<file path="src/rtl/sdram_arb.sv">
// Two-port request arbiter and command front-end for the SDRAM controller.
// Port A (Saturn bus) wins by default; RR=1 alternates between ports on contention.
`timescale 1ns/1ps
module sdram_arb #(
   parameter bit RR      = 1'b0,
   parameter int TIMEOUT = 255
) (
   input  logic        clk,
   input  logic        reset,
   input  logic        a_req,
   input  logic        a_wr,
   input  logic        a_byte,
   input  logic [31:0] a_addr,
   input  logic [15:0] a_wdata,
   output logic [15:0] a_rdata,
   output logic        a_done,
   input  logic        b_req,
   input  logic        b_wr,
   input  logic        b_byte,
   input  logic [31:0] b_addr,
   input  logic [15:0] b_wdata,
   output logic [15:0] b_rdata,
   output logic        b_done,
   output logic [1:0]  cmd_req,
   input  logic        cmd_ack,
   output logic [1:0]  cmd_mask,
   output logic [31:0] cmd_addr,
   output logic [15:0] cmd_din,
   input  logic [15:0] cmd_dout,
   input  logic        data_valid,
   output logic        busy,
   output logic        rd_err
);

   typedef enum logic [1:0] {ST_IDLE, ST_ISSUE, ST_RDAT, ST_DRAIN} state_e;

   localparam logic [7:0] TimeoutLast = 8'(TIMEOUT - 1);

   state_e      state_q, state_d;
   logic        sel_q, sel_d;
   logic        wr_q, wr_d;
   logic        prio_q, prio_d;
   logic [1:0]  cmdReq_q, cmdReq_d;
   logic [1:0]  cmdMask_q, cmdMask_d;
   logic [31:0] cmdAddr_q, cmdAddr_d;
   logic [15:0] cmdDin_q, cmdDin_d;
   logic [15:0] aRdata_q, aRdata_d;
   logic [15:0] bRdata_q, bRdata_d;
   logic [7:0]  cnt_q, cnt_d;
   logic        aDone_q, aDone_d;
   logic        bDone_q, bDone_d;
   logic        rdErr_q, rdErr_d;

   logic        pickB;
   logic        winWr;
   logic        winByte;
   logic [31:0] winAddr;
   logic [15:0] winData;

   // prio_q=1 means B is preferred on a tie (A was granted last)
   always_comb begin
      pickB = 1'b0;
      if (a_req && b_req) begin
         pickB = RR ? prio_q : 1'b0;
      end else begin
         pickB = b_req;
      end
   end

   assign winWr   = pickB ? b_wr    : a_wr;
   assign winByte = pickB ? b_byte  : a_byte;
   assign winAddr = pickB ? b_addr  : a_addr;
   assign winData = pickB ? b_wdata : a_wdata;

   always_comb begin
      state_d   = state_q;
      sel_d     = sel_q;
      wr_d      = wr_q;
      prio_d    = prio_q;
      cmdReq_d  = cmdReq_q;
      cmdMask_d = cmdMask_q;
      cmdAddr_d = cmdAddr_q;
      cmdDin_d  = cmdDin_q;
      aRdata_d  = aRdata_q;
      bRdata_d  = bRdata_q;
      cnt_d     = cnt_q;
      aDone_d   = 1'b0;
      bDone_d   = 1'b0;
      rdErr_d   = rdErr_q;
      case (state_q)
         // No grant during a done cycle: the finished requester still holds its req
         ST_IDLE: begin
            if ((a_req || b_req) && !(aDone_q || bDone_q)) begin
               sel_d     = pickB;
               prio_d    = ~pickB;
               wr_d      = winWr;
               cmdAddr_d = winAddr;
               cmdMask_d = 2'b00;
               if (!winWr) begin
                  cmdReq_d = 2'b10;
               end else if (winByte) begin
                  cmdReq_d  = 2'b01;
                  cmdDin_d  = {winData[7:0], winData[7:0]};
                  cmdMask_d = winAddr[0] ? 2'b10 : 2'b01;
               end else begin
                  cmdReq_d = 2'b11;
                  cmdDin_d = winData;
               end
               state_d = ST_ISSUE;
            end
         end
         ST_ISSUE: begin
            if (cmd_ack) begin
               cmdReq_d = 2'b00;
               if (wr_q) begin
                  aDone_d = ~sel_q;
                  bDone_d = sel_q;
                  state_d = ST_IDLE;
               end else begin
                  cnt_d   = 8'd0;
                  state_d = ST_RDAT;
               end
            end
         end
         ST_RDAT: begin
            if (data_valid) begin
               if (sel_q) begin
                  bRdata_d = cmd_dout;
               end else begin
                  aRdata_d = cmd_dout;
               end
               aDone_d = ~sel_q;
               bDone_d = sel_q;
               state_d = ST_DRAIN;
            end else if (cnt_q == TimeoutLast) begin
               rdErr_d = 1'b1;
               aDone_d = ~sel_q;
               bDone_d = sel_q;
               state_d = ST_IDLE;
            end else if (cnt_q != 8'hFF) begin
               cnt_d = cnt_q + 8'd1;
            end
         end
         // Let the rest of the burst pass so the next read cannot latch a stale word
         ST_DRAIN: begin
            if (!data_valid) begin
               state_d = ST_IDLE;
            end
         end
         default: state_d = ST_IDLE;
      endcase
   end

   always_ff @(posedge clk or posedge reset) begin
      if (reset) begin
         state_q   <= ST_IDLE;
         sel_q     <= 1'b0;
         wr_q      <= 1'b0;
         prio_q    <= 1'b0;
         cmdReq_q  <= 2'b00;
         cmdMask_q <= 2'b00;
         cmdAddr_q <= 32'd0;
         cmdDin_q  <= 16'd0;
         aRdata_q  <= 16'd0;
         bRdata_q  <= 16'd0;
         cnt_q     <= 8'd0;
         aDone_q   <= 1'b0;
         bDone_q   <= 1'b0;
         rdErr_q   <= 1'b0;
      end else begin
         state_q   <= state_d;
         sel_q     <= sel_d;
         wr_q      <= wr_d;
         prio_q    <= prio_d;
         cmdReq_q  <= cmdReq_d;
         cmdMask_q <= cmdMask_d;
         cmdAddr_q <= cmdAddr_d;
         cmdDin_q  <= cmdDin_d;
         aRdata_q  <= aRdata_d;
         bRdata_q  <= bRdata_d;
         cnt_q     <= cnt_d;
         aDone_q   <= aDone_d;
         bDone_q   <= bDone_d;
         rdErr_q   <= rdErr_d;
      end
   end

   assign cmd_req  = cmdReq_q;
   assign cmd_mask = cmdMask_q;
   assign cmd_addr = cmdAddr_q;
   assign cmd_din  = cmdDin_q;
   assign a_rdata  = aRdata_q;
   assign b_rdata  = bRdata_q;
   assign a_done   = aDone_q;
   assign b_done   = bDone_q;
   assign rd_err   = rdErr_q;
   assign busy     = (state_q != ST_IDLE);

endmodule

</file>
<file path="config.mk">
export PLATFORM = ihp-sg13g2
export DESIGN_NAME = sdram_arb
export DESIGN_NICKNAME = d
export VERILOG_FILES = /design/src/rtl/sdram_arb.sv
export SDC_FILE = /design/constraint.sdc
export NUM_CORES = 1
export LEC_CHECK = 0
export ABC_AREA = 1
export BUFFER_PORTS_ARGS = -buffer_cell sg13g2_buf_2
export CAP_MARGIN = 20
export CORE_AREA = 22 22 144 207
export CTS_CLUSTER_DIAMETER = 120
export DETAILED_ROUTE_END_ITERATION = 16
export DIE_AREA = 0 0 166 229
export GPL_ROUTABILITY_DRIVEN = 0
export HOLD_SLACK_MARGIN = 0.15
export PLACE_DENSITY = 0.69
export SLEW_MARGIN = 20
export SYNTH_ARGS = -nofsm -noshare
export SYNTH_HDL_FRONTEND = slang
export SYNTH_SLANG_ARGS = --single-unit
</file>
<file path="constraint.sdc">
create_clock -name clk -period 2.7 [get_ports clk]
set_clock_uncertainty 0.15 [all_clocks]
set_input_delay 0.405 -clock clk [delete_from_list [all_inputs] [get_ports clk]]
set_output_delay 0.405 -clock clk [all_outputs]
set_load 0.03 [all_outputs]
</file>
==> flow_summary.json, run 1 <==
{
  "ys_seq_area_share_pct": 56.0,
  "vdd_ir_drop_max_mv": 7.00,
  "fmax_ghz": 0.518,
  "post-route-util_pct": 54.0,
  "powerDensity_mw_per_mm2": 547,
  "drive_gt1_share_pct": 30.0,
  "fin_tns_setup_ns": 0,
  "drc": 0,
  "multi_input_area_mm2": 0.00316,
  "setup_viol": 0,
  "core-area_mm2": 0.0221,
  "final_cells": 829,
  "start_kind": "flop",
  "rsz0062_at_grt": "no",
  "crit_fanout": 8,
  "rows": 48,
  "grt_pass1_wl_um": 32800,
  "post_cts_resized": 0,
  "finalCritPeriodShare_pct": 71.4,
  "grt_overflow": 0,
  "tap_cells": 0,
  "drv_fanout": 1,
  "fp.dieArea_mm2": 0.0380,
  "relSlewSlack_pct": 89.3,
  "r2r_start": "state_q[1]$_DFFE_PP0P_",
  "path_clk_slew_ns": 0.03,
  "min_period_ns": 1.93,
  "numPortBuffers": 209,
  "drt_iter0_drc": 123,
  "ios": 210,
  "grt_max_degree": 17,
  "worst_pin_slew_ns": 0.268,
  "grtUsageTotal_pct": 7.71,
  "layout.area.seq_mm2": 0.00485,
  "wl_um": 21600,
  "htree_levels": 4,
  "syn2layout_area_growth_pct": 38.1,
  "synth_nets": 654,
  "violations": "fanout limit",
  "diodes": 0,
  "wl_metal4_um": 349,
  "avgSynthCellArea_um2": 16.3,
  "drt-metal2-wl_um": 12000,
  "first_pass_iters": 4,
  "cts.sinks": 99,
  "die_x_um": 166,
  "cp-end-kind": "flop",
  "die_h_um": 229,
  "cts_made_buffers": 17,
  "required_ns": 2.72,
  "setup.worst_path.class": "flop to flop",
  "start_util_pct": 39.1,
  "grt_antenna_before_repair": 0,
  "netlist_area_mm2": 0.00866,
  "hold_viol_final": 0,
  "clk_path_buf_depth": 2,
  "status": "complete, but fails checks",
  "crit_arrival_ns": 1.95,
  "ant_nets": 0,
  "cts_tree": "done",
  "final_nets": 940,
  "p_leak_nw": 720,
  "slew_viol_final": 0,
  "synth_cell_types": 23,
  "placed_cells": 765,
  "maxCapViolations": 0,
  "metal3_length_um": 9210,
  "dp_hpwl_um": 17900,
  "insertion_delay_ns": 0.29,
  "netlist_instances": 532,
  "first_global_vias": 4580,
  "min_from": "cmd_din[4]$_DFFE_PP0P_",
  "wl_per_cell_um": 26.0,
  "ys_ff_latch": 99,
  "crit_start": "state_q[1]$_DFFE_PP0P_",
  "yosysWarnings": 1,
  "root_buffer": "buf_8",
  "vias_per_cell": 5.37,
  "holdCritPathClass": "flop to flop",
  "route.vias.total": 4450,
  "nFillCells": 1256
}
## placed cells by master (no fill, tap or decap)
| cell type | netlist | final |
|---|---|---|
| o21ai_1 | 96 | 96 |
| buf_1 | 4 | 51 |
| mux2_1 | 9 | 9 |
| and2_1 | 18 | 18 |
| buf_8 | 6 | 1 |
| nor3_1 | 2 | 2 |
| nand2b_1 | 36 | 36 |
| nand2_1 | 65 | 65 |
| buf_16 | 0 | 16 |
| a21oi_1 | 48 | 48 |
| inv_4 | 5 | 5 |
| inv_1 | 41 | 54 |
| dfrbpq_1 | 99 | 99 |
| xnor2_1 | 1 | 1 |
| buf_2 | 16 | 212 |
| nor2_1 | 49 | 49 |
| nand2_2 | 5 | 5 |
| nor2_2 | 8 | 8 |
| nand3_1 | 5 | 5 |
| a21oi_2 | 1 | 1 |
| nor2b_1 | 11 | 11 |
| dlygate4sd3_1 | 0 | 34 |
| a22oi_1 | 2 | 2 |
| nor2b_2 | 1 | 1 |
## final cells by class
cell class	instances	share of cell area [%]
clock inverter	13	0.592
multi-input combinational	357	26.4
inverter	46	2.32
clock buffer	17	6.27
sequential	99	40.6
timing repair buffer	297	23.8
## per-stage QoR
stage               hold slack, ns  setup slack, ns  power [mW]  instance area (um^2)
detailed placement           0.129            0.846        5.07                 10600
global placement             0.126            0.914        5.01                 10600
global route                 0.161            0.568        6.86                 12000
floorplan                    0.121            0.232        4.34                  8660
CTS                          0.150            0.748        6.60                 12000
finish                       0.145            0.771        6.53                 12000
## power breakdown
group	total, mW	switching (mW)	internal, mW
combinational	2.10	1.29	0.804
sequential	3.09	0.222	2.87
clock	1.34	0.440	0.900
## worst max-delay path, cell delays in order, from the launching register on
cell and delay [ns]:
dfrbpq_1 0.27, inv_4 0.05, nor2_2 0.10, inv_4 0.05
nor2_2 0.10, nand2_2 0.14, buf_1 0.17, buf_1 0.15
buf_1 0.15, nand2_1 0.06, o21ai_1 0.04, dlygate4sd3_1 0.38
## what timing repair did
action / CTS / global route
hold buffers: 34 / 0
endpoints found under the hold margin: 30 / 0
setup buffers: 0 / 0
setup endpoints to repair: 0 / 0
## kinds of logic (layout without fill, tap and decap cells)
family / count (synthesis) / after routing / synth area share, %
AO/OA/AOI/OAI: 147 / 147 / 15.5
XOR/XNOR: 1 / 1 / 0.168
buffers and inverters: 76 / 373 / 7.52
flip-flops: 99 / 99 / 56.0
multiplexers: 9 / 9 / 1.89
AND/OR/NAND/NOR: 200 / 200 / 18.9
## flip-flops by register name, summed over array words and instances (netlist names)
register,cells
cmd_addr,32
a_rdata,16
b_rdata,16
cmd_din,16
cnt_q,8
cmd_mask,2
cmd_req,2
state_q,2
a_done,1
b_done,1
rd_err,1
sel_q,1
wr_q,1
## routing by layer
layer / track usage, % / part of all wire (%) / up-vias
Metal5: 0 / 0 / -
Metal1: - / - / 2378
Metal2: 20.4 / 56 / 2009
Metal3: 11.6 / 43 / 63
Metal4: 0 / 1.6 / 0
## path summary, 6_finish.rpt
| kind | end | slack, ns | cells after the start |
|---|---|---|---|
| max in group asynchronous | cmd_addr[0]$_DFFE_PP0P_ | 1.41 | 5 |
| worst min register to register | cmd_din[4]$_DFFE_PP0P_ | 0.14 | 2 |
| min in group asynchronous | b_rdata[15]$_DFFE_PP0P_ | 0.31 | 2 |
| worst min-delay path | cmd_din[4]$_DFFE_PP0P_ | 0.14 | 2 |
| worst max register to register | a_rdata[11]$_DFFE_PP0P_ | 0.77 | 11 |
| worst max-delay path | a_rdata[11]$_DFFE_PP0P_ | 0.77 | 11 |
## cells in the mapped netlist, drive strengths merged
| cell | count | area, um^2 |
|---|---|---|
| dfrbpq | 99 | 4850 |
| o21ai | 96 | 871 |
| nand2 | 70 | 526 |
| nor2 | 57 | 443 |
| a21oi | 49 | 450 |
| inv | 46 | 278 |
| nand2b | 36 | 327 |
| buf | 30 | 374 |
| and2 | 18 | 163 |
| nor2b | 12 | 112 |
| mux2 | 9 | 163 |
| nand3 | 5 | 45.4 |
| a22oi | 2 | 21.7 |
| nor3 | 2 | 18.1 |
| xnor2 | 1 | 14.5 |
(Power assumes the default switching activity.)
==> inputs of run 2 (changes only) <==
==> config.mk (replaced) <==
export PLATFORM = ihp-sg13g2
export DESIGN_NAME = sdram_arb
export DESIGN_NICKNAME = d
export VERILOG_FILES = /design/src/rtl/sdram_arb.sv
export SDC_FILE = /design/constraint.sdc
export NUM_CORES = 1
export LEC_CHECK = 0
export ABC_AREA = 0
export BUFFER_PORTS_ARGS = -buffer_cell sg13g2_buf_2
export CAP_MARGIN = 20
export CORE_AREA = 22 22 143 206
export CTS_CLUSTER_DIAMETER = 120
export DETAILED_ROUTE_END_ITERATION = 16
export DIE_AREA = 0 0 165 228
export GPL_ROUTABILITY_DRIVEN = 0
export HOLD_SLACK_MARGIN = 0.15
export PLACE_DENSITY = 0.72
export SLEW_MARGIN = 20
export SYNTH_ARGS = -nofsm -noshare
export SYNTH_HDL_FRONTEND = slang
export SYNTH_SLANG_ARGS = --single-unit
==> constraint.sdc (replaced) <==
create_clock -name clk -period 1.7 [get_ports clk]
set_clock_uncertainty 0.15 [all_clocks]
set_input_delay 0.255 -clock clk [delete_from_list [all_inputs] [get_ports clk]]
set_output_delay 0.255 -clock clk [all_outputs]
set_load 0.03 [all_outputs]
==> flow_summary.json, run 2 <==
{
  "largest_reg_flops": 32,
  "clk_path_buf_depth": 2,
  "placed_cells": 604,
  "endpoint": "cmd_din[0]$_DFFE_PP0P_",
  "wl_metal4_um": 665,
  "avgSynthCellArea_um2": 23.3,
  "ys_seq_area_share_pct": 56.7,
  "start_util_pct": 39.1,
  "reg2reg_slack_ns": 0.22,
  "layout_commonest_cell": "buf_2",
  "first_pass_iters": 4,
  "yosys_most_used_dff": "dfrbpq_1",
  "grt_max_degree": 17,
  "grt_antenna_before_repair": 0,
  "synthTopCellsByArea": "dfrbpq_1, mux2_1, nor2_1, o21ai_1, nand2b_1",
  "metal4_usage_pct": 0.0725,
  "netlist_area_mm2": 0.00855,
  "layout.area.seq_mm2": 0.00485,
  "grt_overflow": 0,
  "post-route-util_pct": 60.2,
  "yosysMostFrequentCell": "mux2_1",
  "setup_viol": 0,
  "min_period_ns": 1.63,
  "yosysWarnings": 1,
  "yosys-top-cells-count": "mux2_1, dfrbpq_1, nor2_1, o21ai_1, nand2b_1",
  "htree_levels": 4,
  "final_cell_mix": "buf_2, mux2_1, dlygate4sd3_1",
  "rsz0062_at_grt": "no",
  "cts.sinks": 99,
  "powerDensity_mw_per_mm2": 821,
  "path_clk_slew_ns": 0.03,
  "root_buffer": "buf_8",
  "r2r_start": "state_q[1]$_DFFE_PP0P_",
  "fin_tns_setup_ns": 0,
  "fin_ws_ns": 0.0665,
  "crit_start": "b_req",
  "fp.dieArea_mm2": 0.0376,
  "drive_gt1_share_pct": 32.1,
  "grtUsagemetal3_pct": 12.6,
  "violations": "fanout limit",
  "drc": 0,
  "setup.worst_path.class": "primary input to flop",
  "wl_per_cell_um": 31.4,
  "grt_pass1_wl_um": 34200,
  "core-area_mm2": 0.0219,
  "synth_area_leader_cell": "dfrbpq_1",
  "synth_top_area_share_pct": 56.7,
  "maxCapViolations": 0,
  "slew_viol_final": 0,
  "syn2layout_area_growth_pct": 53.7,
  "cts_made_buffers": 17,
  "insertion_delay_ns": 0.30,
  "worst_pin_slew_ns": 0.301,
  "first_global_vias": 4398,
  "hold_viol_final": 0,
  "cp-end-kind": "flop",
  "drt_iter0_drc": 261,
  "multi_input_area_mm2": 0.00336,
  "diodes": 0,
  "ys_ff_latch": 99,
  "grtUsagemetal2_pct": 21.9,
  "final_cells": 742,
  "final_nets": 853,
  "crit_arrival_ns": 1.66,
  "vdd_ir_drop_max_mv": 10.5,
  "pre_cts_ws_ns": 0.0911,
  "fmax_ghz": 0.612,
  "tap_cells": 0,
  "start_kind": "primary input",
  "p_total_mw": 10.8,
  "die_x_um": 165,
  "netlist_instances": 367,
  "wl_um": 23300,
  "r2r_cells": 6,
  "grtUsageTotal_pct": 8.39,
  "crit_fanout": 8,
  "required_ns": 1.73,
  "relSlewSlack_pct": 88.0,
  "status": "complete, but fails checks",
  "finalCritPeriodShare_pct": 96.1,
  "cts_tree": "done",
  "ios": 210,
  "p_leak_nw": 685,
  "grt_busiest_layer": "Metal2",
  "regToRegEndpoint": "cmd_addr[26]$_DFFE_PP0P_",
  "synth_cell_types": 26,
  "drt-metal2-wl_um": 12400,
  "min_from": "cnt_q[7]$_DFFE_PP0P_",
  "vias_per_cell": 5.61,
  "die_h_um": 228,
  "synth_nets": 489,
  "route.vias.total": 4159,
  "nFillCells": 1013,
  "metal3_length_um": 10300,
  "dp_hpwl_um": 16900,
  "rows": 48,
  "drv_fanout": 1,
  "ant_nets": 0,
  "numPortBuffers": 209,
  "holdCritPathClass": "flop to flop"
}
[run 2: worst min-delay path by stage]
stage | end | slack [ns] | cells past startpoint
global placement | cmd_mask[1]$_DFFE_PP0P_ | 0.12 | 2
detailed placement | rd_err$_DFFE_PP0P_ | 0.13 | 1
floorplan | a_done$_DFF_PP0_ | 0.11 | 1
global route | cmd_addr[12]$_DFFE_PP0P_ | 0.18 | 1
CTS | cmd_din[9]$_DFFE_PP0P_ | 0.15 | 4
finish | cnt_q[7]$_DFFE_PP0P_ | 0.16 | 2
[run 2: what timing repair did]
action,in CTS,in global routing
endpoints found under the hold margin,87,0
resized for setup,0,1
endpoints found under the setup margin,0,2
hold buffers,108,0
setup buffers,0,0
[run 2: area by class of cell]
class                   instances  area share [%]
clock buffers                  17            5.70
clock inverters                13           0.538
inverters                       8           0.345
multi-input cells             236            25.6
flip-flops and latches         99            36.9
repair buffers                369            31.0
[run 2: cells by family (layout without fill, tap and decap cells)]
group | count (synthesis) | in the layout | share of synthesized area, %
compound gates | 28 | 28 | 3.05
flops | 99 | 99 | 56.7
buf+inv | 32 | 407 | 4.01
simple gates | 73 | 73 | 7.61
mux | 135 | 135 | 28.6
[run 2: critical path, stage by stage]
cell	delay, ns
buf_2	0.06
nor2b_1	0.16
buf_4	0.17
buf_8	0.10
buf_2	0.09
buf_2	0.13
mux2_1	0.18
dlygate4sd3_1	0.39
mux2_1	0.12
[run 2: metrics by stage]
| step | hold WS (ns) | area, um^2 |
|---|---|---|
| 2_1_floorplan | 0.112 | 8560 |
| 4_1_cts | 0.152 | 13100 |
| 3_5_place_dp | 0.128 | 10600 |
| 5_1_grt | 0.176 | 13200 |
| 6_report | 0.163 | 13200 |
| 3_3_place_gp | 0.123 | 10600 |
[run 2: report_power, final]
group,total (mW),switching [mW],internal [mW]
Clock,2.13,0.699,1.43
Combinational,3.58,1.91,1.67
Sequential,5.08,0.398,4.68
Total,10.8,3.00,7.79
[run 2: metal layers]
metal,part of all wire [%],vias up
Metal5,0,-
Metal3,44,119
Metal4,2.9,0
Metal1,-,2107
Metal2,53,1933
